==> config.mk <==
export PLATFORM = asap7
export DESIGN_NAME = onehot_seq_monitor
export DESIGN_NICKNAME = d
export VERILOG_FILES = /design/src/rtl/onehot_seq_monitor.sv
export SDC_FILE = /design/constraint.sdc
export NUM_CORES = 1
export LEC_CHECK = 0
export BUFFER_PORTS_ARGS = -buffer_cell BUFx2_ASAP7_75t_R
export CAP_MARGIN = 20
export CORE_ASPECT_RATIO = 0.8
export CORE_MARGIN = 1
export CORE_UTILIZATION = 25
export CORNER = WC
export CTS_BUF_LIST = BUFx8_ASAP7_75t_R
export DETAILED_ROUTE_END_ITERATION = 10
export GPL_TIMING_DRIVEN = 0
export SETUP_SLACK_MARGIN = 30.0
export SYNTH_ARGS = -nofsm -noshare
export SYNTH_HDL_FRONTEND = slang
export SYNTH_SLANG_ARGS = --single-unit
==> constraint.sdc <==
# times in ps, capacitances in fF
create_clock -name clk -period 885 [get_ports clk]
set_clock_uncertainty 20 [all_clocks]
set_input_delay 177 -clock clk [delete_from_list [all_inputs] [get_ports clk]]
set_output_delay 177 -clock clk [all_outputs]
set_load 0.5 [all_outputs]
==> src/rtl/onehot_seq_monitor.sv <==
// Tracks a walking one-hot LED vector, locks after LOCK_N in-order samples, counts lock losses and laps.
// Optional lap counter built only when ONEHOT_MON_LAP_EN is defined; otherwise lap_count reads 0.
module onehot_seq_monitor #(
    parameter int LOCK_N = 3
) (
    input  logic        clk,
    input  logic        reset,
    input  logic        sample_en,
    input  logic [15:0] pattern,
    input  logic        clr_cnt,
    output logic [3:0]  index,
    output logic        onehot_ok,
    output logic        locked,
    output logic        seq_error,
    output logic [7:0]  err_count,
    output logic [7:0]  lap_count
);

    // Out-of-range lock thresholds fall back to the longest legal run.
    localparam logic [3:0] LOCK_EFF = (LOCK_N < 1 || LOCK_N > 15) ? 4'd15 : LOCK_N[3:0];

    typedef enum logic [1:0] {HUNT, ACQ, LOCKED} state_t;

    state_t      state_q, state_d;
    logic [3:0]  last_q, last_d;
    logic [3:0]  good_q, good_d;
    logic [3:0]  index_q, index_d;
    logic        onehot_ok_q, onehot_ok_d;
    logic        seq_error_q, seq_error_d;
    logic [7:0]  err_count_q, err_count_d;
    logic        err_inc;

    logic        valid;
    logic        succ;
    logic [3:0]  enc;

    assign valid = (pattern != 16'h0000) && ((pattern & (pattern - 16'd1)) == 16'h0000);
    assign succ  = valid && (enc == last_q + 4'd1);

    always_comb begin
        enc = 4'd0;
        for (int i = 0; i < 16; i++) begin
            if (pattern[i]) enc = 4'(i);
        end
    end

    always_comb begin
        state_d     = state_q;
        last_d      = last_q;
        good_d      = good_q;
        index_d     = index_q;
        onehot_ok_d = onehot_ok_q;
        seq_error_d = 1'b0;
        err_inc     = 1'b0;
        if (sample_en) begin
            onehot_ok_d = valid;
            if (valid) index_d = enc;
            case (state_q)
                HUNT: begin
                    if (valid) begin
                        last_d  = enc;
                        good_d  = 4'd1;
                        state_d = (LOCK_EFF == 4'd1) ? LOCKED : ACQ;
                    end
                end
                ACQ: begin
                    if (!valid) begin
                        state_d = HUNT;
                    end else if (succ) begin
                        last_d = enc;
                        good_d = good_q + 4'd1;
                        if (good_q + 4'd1 == LOCK_EFF) state_d = LOCKED;
                    end else begin
                        last_d = enc;
                        good_d = 4'd1;
                    end
                end
                LOCKED: begin
                    if (succ) begin
                        last_d = enc;
                    end else begin
                        seq_error_d = 1'b1;
                        err_inc     = 1'b1;
                        state_d     = HUNT;
                    end
                end
                default: state_d = HUNT;
            endcase
        end
        // Clear wins over a same-cycle increment; the error pulse still fires.
        if (clr_cnt)
            err_count_d = 8'd0;
        else if (err_inc && err_count_q != 8'hFF)
            err_count_d = err_count_q + 8'd1;
        else
            err_count_d = err_count_q;
    end

    always_ff @(posedge clk or posedge reset) begin
        if (reset) begin
            state_q     <= HUNT;
            last_q      <= 4'd0;
            good_q      <= 4'd0;
            index_q     <= 4'd0;
            onehot_ok_q <= 1'b0;
            seq_error_q <= 1'b0;
            err_count_q <= 8'd0;
        end else begin
            state_q     <= state_d;
            last_q      <= last_d;
            good_q      <= good_d;
            index_q     <= index_d;
            onehot_ok_q <= onehot_ok_d;
            seq_error_q <= seq_error_d;
            err_count_q <= err_count_d;
        end
    end

`ifdef ONEHOT_MON_LAP_EN
    logic [7:0] lap_count_q;
    logic       lap_wrap;

    assign lap_wrap = sample_en && (state_q == LOCKED) && succ && (last_q == 4'd15);

    always_ff @(posedge clk or posedge reset) begin
        if (reset)         lap_count_q <= 8'd0;
        else if (clr_cnt)  lap_count_q <= 8'd0;
        else if (lap_wrap) lap_count_q <= lap_count_q + 8'd1;
    end

    assign lap_count = lap_count_q;
`else
    assign lap_count = 8'h00;
`endif

    assign index     = index_q;
    assign onehot_ok = onehot_ok_q;
    assign locked    = (state_q == LOCKED);
    assign seq_error = seq_error_q;
    assign err_count = err_count_q;

endmodule
== Word-level counts from Yosys, hierarchy flattened ==
Cells that the tools add are included.
Word-level totals
  register bits: 24
  bits of input ports: 20
  output and inout port bits: 23
Cells by class
  $add $sub $neg: 4
  eq/ne operators: 12
  mux-type cells: 33
  bitwise logic cells: 1
  reductions and logical operators: 14
Operators with widths (number)
  $mux W4: 19
  $and A16 B16 Y16: 1
  $logic_not A16 Y1: 1
  $mux W8: 2
  $pmux W4 S2: 2
  $reduce_bool A16 Y1: 1
  $sub A16 B1 Y16 const B: 1
  $mux W2: 5
  $add A4 B1 Y4 const B: 2
  $add A8 B1 Y8 const B: 1
  $ne A8 B8 Y1 const B: 1
  $reduce_and A4 Y1: 2
  $ne A2 B2 Y1 const B: 3
  $ne A3 B3 Y1 const B: 2
  $pmux W2 S3: 1
  $reduce_bool A2 Y1: 3
  $reduce_and A5 Y1: 1
  $eq A4 B2 Y1 const B: 1
  $eq A4 B4 Y1: 1
  $mux W1: 4
  $ne A2 B1 Y1 const B: 2
  $logic_and A1 B1 Y1: 3
  $eq A2 B1 Y1 const B: 1
  $eq A2 B2 Y1 const B: 1
  other kinds (3): 3

== Depth between registers and ports, before layout ==
Gate-level depths: netlist (run 1).
  word-level depth: 23
  gate-level depth with buffers: 10
  depth with buffers taken out: 8

== Worst setup path before layout (run 1) ==
Ideal clock, no wire load.
  path kind: input to register
  start point: in pattern[5]
  end point: reg err_count_q[0] (netlist: err_count[0])
  data arrival time: 611.0 ps
  slack: 221.5 ps
  cell stages on the path: 10
  path buffers: 3
  path through: OR4x2 -> OR2x6 -> OR3x1 -> NAND2x1 -> AND5x2 -> AND3x1 -> BUFx6f -> BUFx12f -> OA211x2 -> BUFx6f
Between the ends
  word-level cells in the longest chain between the ends: 18
  elaborated cells on any way between the ends: 23
  classes of those cells: add/sub (1); eq/ne (1); mux (14); bitwise (1); reduce/logical (6)
RTL lines
  from (decl): line 9  | input logic [15:0] pattern,
  $mux W4 (11 in a row): line 43  | if (pattern[i]) enc = 4'(i);
  $eq A4 B4 Y1: line 38  | assign succ = valid && (enc == last_q + 4'd1);
  $logic_and A1 B1 Y1 (*): line 38
  $mux W1 (*): line 79  | if (succ) begin
  $mux W1 (*): line 58  | case (state_q)
  $mux W1 (*): line 55  | if (sample_en) begin
  $logic_and A1 B1 Y1 (*): line 93  | else if (err_inc && err_count_q != 8'hFF)
  $reduce_bool A2 Y1 (no source line) (*)
  to (signal assigned): line 115  | err_count_q <= err_count_d;
  to (decl): line 30  | logic [7:0] err_count_q, err_count_d;
Mark *: on every way between the ends. The rest lies on a longest branch, timed or not.
A chain may end at the register's enable or synchronous reset.

== Worst setup path in the final report (run 1) ==
  start point: in pattern[5]
  end point: reg err_count_q[3] (netlist: err_count[3])
Same word-level chain as after synthesis.

==> results.yml, run 1 <==
status:
  outcome: "finished, final reports clean"
global_route:
  grt.total_usage_pct: 4.14
  grt_max_degree: 15
  grt_pass1_wl_um: 904
  first_global_vias: 2031
  grt-ovfl-total: 0
clocking:
  h-tree-depth: 1
  clock-sinks: 24
  cts.path.max_buffers: 2
  clk_pin_slew_worst_paths_ps: 24
  ctsHoldBuffers: 0
  post_cts_resized: 0
  cts_buffers: 3
  clkLatencyLatePin_ps: 66
  cts_root_buf: "BUFx8"
  cts_setup_buffers: 0
  cts_tree: "done"
sta:
  fmax_mhz: 1520
  timing.slew.headroom_pct: 68.9
  fin_setup_tns_ps: 0
  finalSetupViolations: 0
  worstMarginPinSlew_ps: 99.4
  drv_slew: 0
  grt_setup_unrepaired: "no"
  period_minus_slack_ps: 658
  hold_violations: 0
  finalCritPeriodShare_pct: 74.3
worst_setup_path:
  cp.required_ps: 901
  cpLargestDelayFamily: "simple AND/OR/NAND/NOR gates"
  cp-start-kind: "input port"
  cp_max_fo: 10
  crit_type: "in -> reg"
  crit_chain: "BUFx2, OR4x2, OR2x6, NAND2x1, AND4x1, AND5x2, AND3x1, BUFx6f, BUFx12f, OA211x2, BUFx6f"
  crit_buf_inv: 4
  cpMostUsedCell: "BUFx6f"
  cp_slowest_stage_delay_ps: 93
  arrival_ps: 674
  slowest_stage: "OR4x2"
  crit_path_end_kind: "register"
yosys:
  syn_inst: 231
  syn-cell-area_um2: 28.9
  yosysTopAreaCellShare_pct: 31.5
  synth_cell_types: 41
  syn_area_per_cell_um2: 0.125
  synth_xor_area_share_pct: 1.66
  synth_seq_area_share_pct: 31.5
  yosysTopAreaCell: "DFFASRHQNx1"
  synth_comb_area_leader: "compound AO/OA/AOI/OAI gates"
  synth_fa_ha_area_share_pct: 0.454
  synthSimpleGateAreaFrac_pct: 25.5
  ys.flop_type: "DFFASRHQNx1"
  ys_top_cells_by_area: "DFFASRHQNx1 31%, OA211x2 6.0%, OR3x1 5.7%, INVx1 5.4%, AO21x1 4.8%"
  synth_compound_area_share_pct: 27.2
  synth-async-reset-ratio_pct: 100
  ys_ff_latch: 24
  ys_warn_count: 1
route:
  drc: 0
  routed_wl_um: 553
  vias: 2208
  drtPass1Iterations: 3
  first_iter_violations: 38
  drt-m2-wl_um: 232
  m3_length_um: 247
  m4_length_um: 60
  ant_nets: 0
  route.detailed.wl_per_inst_um: 1.50
  viasPerCell: 6.00
cells_and_area:
  layout-drive-gt1-share_pct: 34.2
  num_antenna_cells: 0
  syn_to_final_growth_pct: 22.5
  nets: 319
pwr:
  power_density_mw_per_mm2: 1190
  peakVddDrop_uv: 546
  power.total_uw: 42.1
  p_leak_uw: 0.451
floorplanning:
  initial_core_util_pct: 25.5
  dieArea_um2: 163
  fp.dieW_um: 14.0
  io_pins: 43
  std_cell_rows: 35
  core-area_um2: 113
  fp.dieH_um: 11.6
placed_design:
  place_congestion: 0.535
  portBuffers: 31
  dp_hpwl_um: 464
worst_hold_path:
  min_path_type: "reg -> reg"
run:
  maxCapViolCount: 0
==> state kept, by name, indices dropped and copies added, names as in the netlist <==
name / count
err_count: 8
good_q: 4
index: 4
last_q: 4
onehot_ok: 1
seq_error: 1
state_q: 2
==> power by group <==
part	switching (uW)	leakage [uW]	internal, uW
clock	8.14	0.0110	9.42
combinational	4.70	0.386	3.22
sequential	0.00821	0.0534	16.2
total	12.8	0.451	28.8
==> per-stage QoR <==
stage,worst slack [ps],hold WS [ps],cells,utilization [%],cell area (um2)
after floorplan,222,60.7,261,-,30.2
after global placement,158,64.8,362,30.5,34.5
after detailed placement,159,65.3,364,30.7,34.8
after CTS,229,65.2,368,31.3,35.4
after global routing,214,68.6,368,31.3,35.4
final,227,65.8,368,31.3,35.4
==> routing by layer <==
| layer | share of wire, % | vias up | GRT usage (%) |
|---|---|---|---|
| M1 | - | 896 | - |
| M2 | 42 | 1184 | 9.70 |
| M3 | 45 | 109 | 7.79 |
| M4 | 11 | 19 | 2.01 |
| M5 | 2.4 | 0 | 0.718 |
| M6 | 0 | 0 | 0 |
| M7 | 0 | - | 0 |
==> path summary, 6_finish.rpt <==
kind	end	cells after the start	start	slack, ps
min in group asynchronous	good_q[2]$_DFFE_PP0P_	2	reset	108
max	err_count[3]$_DFFE_PP0P_	11	pattern[5]	227
max in group asynchronous	err_count[5]$_DFFE_PP0P_	4	reset	623
min reg2reg	last_q[3]$_DFFE_PP0P_	1	last_q[3]$_DFFE_PP0P_	66
min	last_q[3]$_DFFE_PP0P_	1	last_q[3]$_DFFE_PP0P_	66
max reg2reg	err_count[3]$_DFFE_PP0P_	10	last_q[1]$_DFFE_PP0P_	301
==> Yosys cell counts, drive strengths merged (2+ instances only) <==
library cell	count
INV	37
DFFASRHQN	24
BUF	21
OR3	19
AO21	16
OA211	15
AOI21	12
OAI21	12
OR2	11
NAND2	8
NOR2	8
OR4	8
AND3	6
AND2	4
AND5	4
OA21	4
AND4	3
AOI211	2
NOR3	2
XNOR2	2
==> cells by family (layout without fill, tap and decap cells) <==
family,after synthesis,in the layout
other,2,32
AOI/OAI and AO/OA,68,68
xor gates and xnor gates,3,3
and+or+nand+nor,75,75
buffers and inverters,58,95
DFF,24,24
adders and majority gates,1,1
==> layout by cell type, fill, tap and decap left out, drive strengths merged, types with 11 or more instances in the layout <==
cell type and n:
OR3 19, BUF 57, AO21 16, INV 38, OA211 15, DFFASRHQN 24, TIEHI 24, OR2 11
AOI21 12, OAI21 12
==> layout make-up <==
cell class,count,area (um2)
inverters,37,1.63
clock buffers,3,0.525
repair buffers,33,2.55
fillers,544,77.9
clock inverters,1,0.0729
plain buffers,21,2.25
multi-input cells,147,15.9
flip-flops and latches,24,9.10
tie cells,32,1.40
well taps,70,2.04
Note: power is estimated with default switching activity, not from simulation.
==> inputs of run 2 (changes only) <==
Clock period 885 ps to 650 ps, I/O delays scaled along.
==> run 2 against run 1 <==
Utilization rose by 0.19 points. Register-to-register slack got worse by 240 ps. Global-route usage is the same. Critical path depth unchanged. Non-clock buffer count is 2 higher. Design area increased by 0.62%. Sequential share of layout area is 0.16 points lower. Worst hold slack worse by 5.3 ps. Die area is the same. Critical endpoint unchanged. Largest power group unchanged.
==> results.yml, run 2 (synthesized netlist as in run 1, its figures left out) <==
cells_and_area:
  layout_common_cells: "44 x BUFx2, 36 x INVx1, 24 x DFFASRHQNx1, 24 x TIEHIx1, 19 x OR3x1"
  final_area_um2: 35.6
  num-fill-cells: 547
  stdcell_count: 370
  layout-drive-gt1-share_pct: 34.7
  nets: 321
  final_util_pct: 31.5
  final_common_cell: "BUFx2"
  largest_reg_flops: 8
  num_antenna_cells: 0
  syn_to_final_growth_pct: 23.2
sta:
  grt_setup_unrepaired: "no"
  period_minus_slack_ps: 594
  hold_violations: 0
  timing.slew.headroom_pct: 68.9
  drv_slew: 0
  finalSetupViolations: 0
  fmax_mhz: 1680
  worstMarginPinSlew_ps: 99.5
  fin_setup_tns_ps: 0
  finalCritPeriodShare_pct: 91.4
pwr:
  power_density_mw_per_mm2: 1610
  p_int_uw: 39.4
  p_seq_share_pct: 38.6
  netSwitchingFraction_pct: 30.6
  p_leak_uw: 0.456
  power_frac_comb_pct: 19.7
  clkPwrFrac_pct: 41.7
  peakVddDrop_uv: 743
  switching_power_uw: 17.5
worst_setup_path:
  crit_buf_inv: 4
  cpMostUsedCell: "BUFx6f"
  crit_type: "in -> reg"
  crit_chain: "BUFx2, OR4x2, OR2x6, NAND2x1, AND4x1, AND5x2, AND3x1, BUFx6f, BUFx12f, OA211x2, BUFx6f"
  cp.required_ps: 666
  crit_path_end_kind: "register"
  arrival_ps: 610
  cp_max_fo: 10
  cp_slowest_stage_delay_ps: 81
  r2r_setup_slack_ps: 66
  cp-start-kind: "input port"
  cpLargestDelayFamily: "simple AND/OR/NAND/NOR gates"
  slowest_stage: "OR4x2"
clocking:
  cts_root_buf: "BUFx8"
  cts.path.max_buffers: 2
  clkLatencyLatePin_ps: 66
  cts_buffers: 3
  h-tree-depth: 1
  clock-sinks: 24
  ctsHoldBuffers: 0
  clk_pin_slew_worst_paths_ps: 24
  cts_tree: "done"
global_route:
  grt_max_degree: 15
  first_global_vias: 2031
  grt_pass1_wl_um: 904
  gr-usage-m2_pct: 9.70
  grt-ovfl-total: 0
  grtUsagem4_pct: 2.01
  use_m3_pct: 7.79
  grt.total_usage_pct: 4.14
  top_usage_layer: "M2"
worst_hold_path:
  min_path_type: "in -> async"
route:
  vias: 2219
  drc: 0
  first_iter_violations: 29
  viasPerCell: 6.00
  routed_wl_um: 554
  drtPass1Iterations: 4
  ant_nets: 0
  route.detailed.wl_per_inst_um: 1.50
placed_design:
  portBuffers: 31
  placed_area_um2: 34.8
  place_congestion: 0.535
  dp_hpwl_um: 464
  dp.cells: 364
floorplanning:
  fp.dieW_um: 14.0
  std_cell_rows: 35
  dieArea_um2: 163
  core-area_um2: 113
  io_pins: 43
  fp.dieH_um: 11.6
  initial_core_util_pct: 25.5
run:
  maxCapViolCount: 0
status:
  outcome: "finished, final reports clean"
==> run 2: changes by cell type in the layout (fill, tap and decap cells not counted) <==
cell	delta
BUFx6f	+1
BUFx2	+1
==> run 2: path summary, 6_finish.rpt <==
kind | startpoint | end | cells after the start
worst max-delay path | pattern[7] | err_count[3]$_DFFE_PP0P_ | 11
worst min-delay path | reset | good_q[2]$_DFFE_PP0P_ | 2
worst max register to register | last_q[1]$_DFFE_PP0P_ | err_count[3]$_DFFE_PP0P_ | 10
worst min register to register | last_q[3]$_DFFE_PP0P_ | last_q[3]$_DFFE_PP0P_ | 1
max in group asynchronous | reset | err_count[5]$_DFFE_PP0P_ | 4
min in group clk | last_q[3]$_DFFE_PP0P_ | last_q[3]$_DFFE_PP0P_ | 1
==> run 2: cell type report <==
class                           instances  area [um2]  share of cell area [%]
Timing Repair Buffer                   35        2.77                    7.77
Inverter                               37        1.63                    4.58
Tie cell                               32        1.40                    3.93
Buffer                                 21        2.25                    6.30
Tap cell                               70        2.04                    5.73
Clock inverter                          1      0.0729                   0.204
Multi-Input combinational cell        147        15.9                    44.5
Sequential cell                        24        9.10                    25.5
Clock buffer                            3       0.525                    1.47
==> run 2: power groups by stage <==
stage	Combinational (uW)	Sequential, uW	Clock (uW)
CTS	11.2	22.1	24.6
floorplan	7.53	22.7	0
global placement	10.7	22.7	0
finish	11.3	22.1	23.9
global route	12.0	22.1	25.3
detailed placement	11.2	22.7	0
==> run 2: what timing repair did <==
action,4_1_cts,5_1_grt
endpoints found under the setup margin,0,6
resized for setup,0,0
setup buffers,0,2
==> run 2: metal layers <==
| metal | share of wire (%) | wire length, um | vias to the layer above |
|---|---|---|---|
| M5 | 2.3 | 13 | 0 |
| M2 | 41 | 229 | 1183 |
| M4 | 11 | 62 | 21 |
| M3 | 45 | 249 | 115 |
| M1 | - | - | 900 |
| M7 | 0 | 0 | - |
| M6 | 0 | 0 | 0 |
==> run 2: metrics by stage <==
stage	setup WS, ps	hold WS [ps]	total power, uW
after floorplan	33.5	60.7	30.3
after global placement	-29.5	64.8	33.5
after detailed placement	-29.3	65.3	33.9
after CTS	40.6	60.3	57.9
after global routing	46.2	62.4	59.4
final	56.0	60.6	57.4
==> inputs of run 3 (changes only) <==
Settings changed: ABC_AREA from default to 1, CTS_BUF_LIST BUFx8_ASAP7_75t_R to BUFx2_ASAP7_75t_R.
==> run 3 against run 2 <==
Cell count rose by 15%. Flip-flop and latch count unchanged. Sequential share of layout area fell by 2.3 points. Non-clock buffer count is 12 lower. Via count increased by 6.5%. Clock power shrank 41%. First-iteration DRC count is 3.4% higher. Largest cell class unchanged. Largest power group is now combinational cells. Highest routed layer unchanged.
==> results.yml, run 3 <==
floorplanning:
  io_pins: 43
  dieArea_um2: 181
  std_cell_rows: 37
  initial_core_util_pct: 25.8
  core-area_um2: 127
  fp.dieH_um: 12.3
  fp.dieW_um: 14.8
yosys:
  synthSimpleGateAreaFrac_pct: 36.5
  ys_warn_count: 1
  syn_inst: 283
  synth_xor_area_share_pct: 4.40
  yosysTopAreaCell: "DFFASRHQNx1"
  synth_common_cells: "48 x INVx1, 47 x NAND2x1, 24 x DFFASRHQNx1"
  syn-cell-area_um2: 32.8
  synth_seq_area_share_pct: 27.7
  ys.flop_type: "DFFASRHQNx1"
  synth_comb_area_leader: "simple AND/OR/NAND/NOR gates"
  synth_cell_types: 33
  ys_ff_latch: 24
  ys_top_cells_by_area: "DFFASRHQNx1 28%, NAND2x1 13%, AOI21x1 7.1%, OAI21x1 7.1%, INVx1 6.4%"
  synthMostInstantiatedCell: "INVx1"
  synth-async-reset-ratio_pct: 100
  yosysTopAreaCellShare_pct: 27.7
  synth_compound_area_share_pct: 19.0
  syn_area_per_cell_um2: 0.116
  synth_fa_ha_area_share_pct: 0.400
worst_setup_path:
  cp_max_fo: 6
  crit_chain: "NOR2x1, NAND2x1, XOR2x2, XOR2x2, NOR2x1, OAI21x1, INVx2, OAI21x1, NOR2x2, AOI21x1, AOI21x1, NAND2x1, NAND2x1"
  cpMostUsedCell: "NAND2x1"
  arrival_ps: 620
  cpLargestDelayFamily: "simple AND/OR/NAND/NOR gates"
  cp_slowest_stage_delay_ps: 130
  crit_path_end_kind: "register"
  slowest_stage: "DFFASRHQNx1"
  cp.required_ps: 678
  crit_type: "reg -> reg"
  cp-start-kind: "register"
  crit_buf_inv: 1
route:
  drc: 0
  drtPass1Iterations: 3
  viasPerCell: 5.56
  m3_length_um: 272
  routed_wl_um: 572
  drt-m2-wl_um: 238
  route.detailed.wl_per_inst_um: 1.35
  m4_length_um: 23
  vias: 2364
  first_iter_violations: 30
  ant_nets: 0
cells_and_area:
  num-fill-cells: 628
  num_antenna_cells: 0
  regArea_um2: 9.10
  layout_common_cells: "48 x INVx1, 47 x NAND2x1, 44 x BUFx2"
  syn_to_final_growth_pct: 19.4
  stdcell_count: 425
  multi_input_comb_area_um2: 19.8
  nets: 372
  largest_reg_flops: 8
  layout-drive-gt1-share_pct: 28.8
  final_common_cell: "INVx1"
  final_area_um2: 39.2
global_route:
  grt_max_degree: 14
  grt.total_usage_pct: 3.98
  grt_pass1_wl_um: 962
  grt-ovfl-total: 0
  first_global_vias: 2251
status:
  outcome: "finished, final reports clean"
run:
  maxCapViolCount: 0
placed_design:
  placed_area_um2: 38.9
  dp.cells: 421
  place_ws_ps: -14.8
  place_congestion: 0.586
  dp_hpwl_um: 501
  portBuffers: 32
sta:
  finalSetupViolations: 0
  grt_setup_unrepaired: "no"
  hold_ws_ps: 37.4
  setup_ws_ps: 57.6
  hold_violations: 0
  worstMarginPinSlew_ps: 125
  timing.slew.headroom_pct: 60.8
  finalCritPeriodShare_pct: 91.1
  period_minus_slack_ps: 592
  fmax_mhz: 1690
  drv_slew: 0
clocking:
  clkLatencyLatePin_ps: 73
  clock-sinks: 24
  cts_tree: "done"
  ctsHoldBuffers: 0
  cts_setup_buffers: 0
  h-tree-depth: 1
  post_cts_resized: 0
  cts.path.max_buffers: 2
  cts_buffers: 3
  clk_pin_slew_worst_paths_ps: 60
  cts_root_buf: "BUFx2"
pwr:
  peakVddDrop_uv: 910
  power_density_mw_per_mm2: 2990
  p_leak_uw: 0.404
worst_hold_path:
  min_path_type: "in -> reg"
==> run 3: cell types whose count changed in the layout (fill, tap and decap cells not counted), sizes merged, moves of 9 or more <==
cell	delta
NAND2	+43
AND2	+9
OR3	-19
NOR2	+19
INV	+25
OA211	-15
OR2	-10
BUF	-12
==> run 3: cell type report <==
type,count,area share [%]
Multi-Input combinational cell,185,50.5
Timing Repair Buffer,34,6.69
Clock buffer,3,0.558
Inverter,62,7.74
Sequential cell,24,23.2
Buffer,10,2.05
Clock inverter,1,0.149
Tie cell,32,3.57
Tap cell,74,5.50
==> run 3: final timing paths <==
| check | startpoint | to | slack (ps) | cells after the start |
|---|---|---|---|---|
| worst max-delay path | last_q[0]$_DFFE_PP0P_ | err_count[4]$_DFFE_PP0P_ | 58 | 13 |
| worst min-delay path | clr_cnt | err_count[1]$_DFFE_PP0P_ | 37 | 2 |
| worst max register to register | last_q[0]$_DFFE_PP0P_ | err_count[4]$_DFFE_PP0P_ | 58 | 13 |
| worst min register to register | onehot_ok$_DFFE_PP0P_ | onehot_ok$_DFFE_PP0P_ | 64 | 1 |
| max in group asynchronous | reset | last_q[0]$_DFFE_PP0P_ | 460 | 3 |
| min in group asynchronous | reset | err_count[4]$_DFFE_PP0P_ | 50 | 2 |
==> run 3: per-stage QoR <==
step	TNS, ps	util [%]	total power, uW
floorplan	0	-	93.9
global placement	-43.2	30.3	103
detailed placement	-87.5	30.6	104
CTS	0	30.8	118
global route	0	30.8	124
finish	0	30.8	117
==> run 3: layer usage <==
metal / vias up / share of wire [%] / global-route usage (%)
M7: - / 0 / 0
M6: 0 / 0 / 0
M5: 0 / 6.6 / 1.51
M4: 45 / 4.0 / 1.00
M3: 86 / 48 / 7.90
M2: 1265 / 42 / 9.05
M1: 968 / - / -
==> run 3: report_power, final <==
group          leakage [uW]  total [uW]  switching, uW  internal, uW
registers            0.0513        37.2           4.68          32.4
logic                 0.349        66.0           39.3          26.4
clock network       0.00354        14.2           10.1          4.09
total                 0.404         117           54.1          62.9
==> run 3: worst reg2reg max path, stage delays in order, from the launching register on <==
cell	delay, ps
DFFASRHQNx1	130
NOR2x1	36
NAND2x1	19
XOR2x2	50
XOR2x2	41
NOR2x1	22
OAI21x1	27
INVx2	19
OAI21x1	23
NOR2x2	30
AOI21x1	34
AOI21x1	64
NAND2x1	30
NAND2x1	21
==> run 3: cell families (layout without fill, tap and decap cells) <==
group           count (synthesis)  count (layout)
simple gates                  119             119
compound gates                 56              56
buf+inv                        72             110
fa+ha+maj                       1               1
other cells                     2              32
xor+xnor                        9               9
flops                          24              24
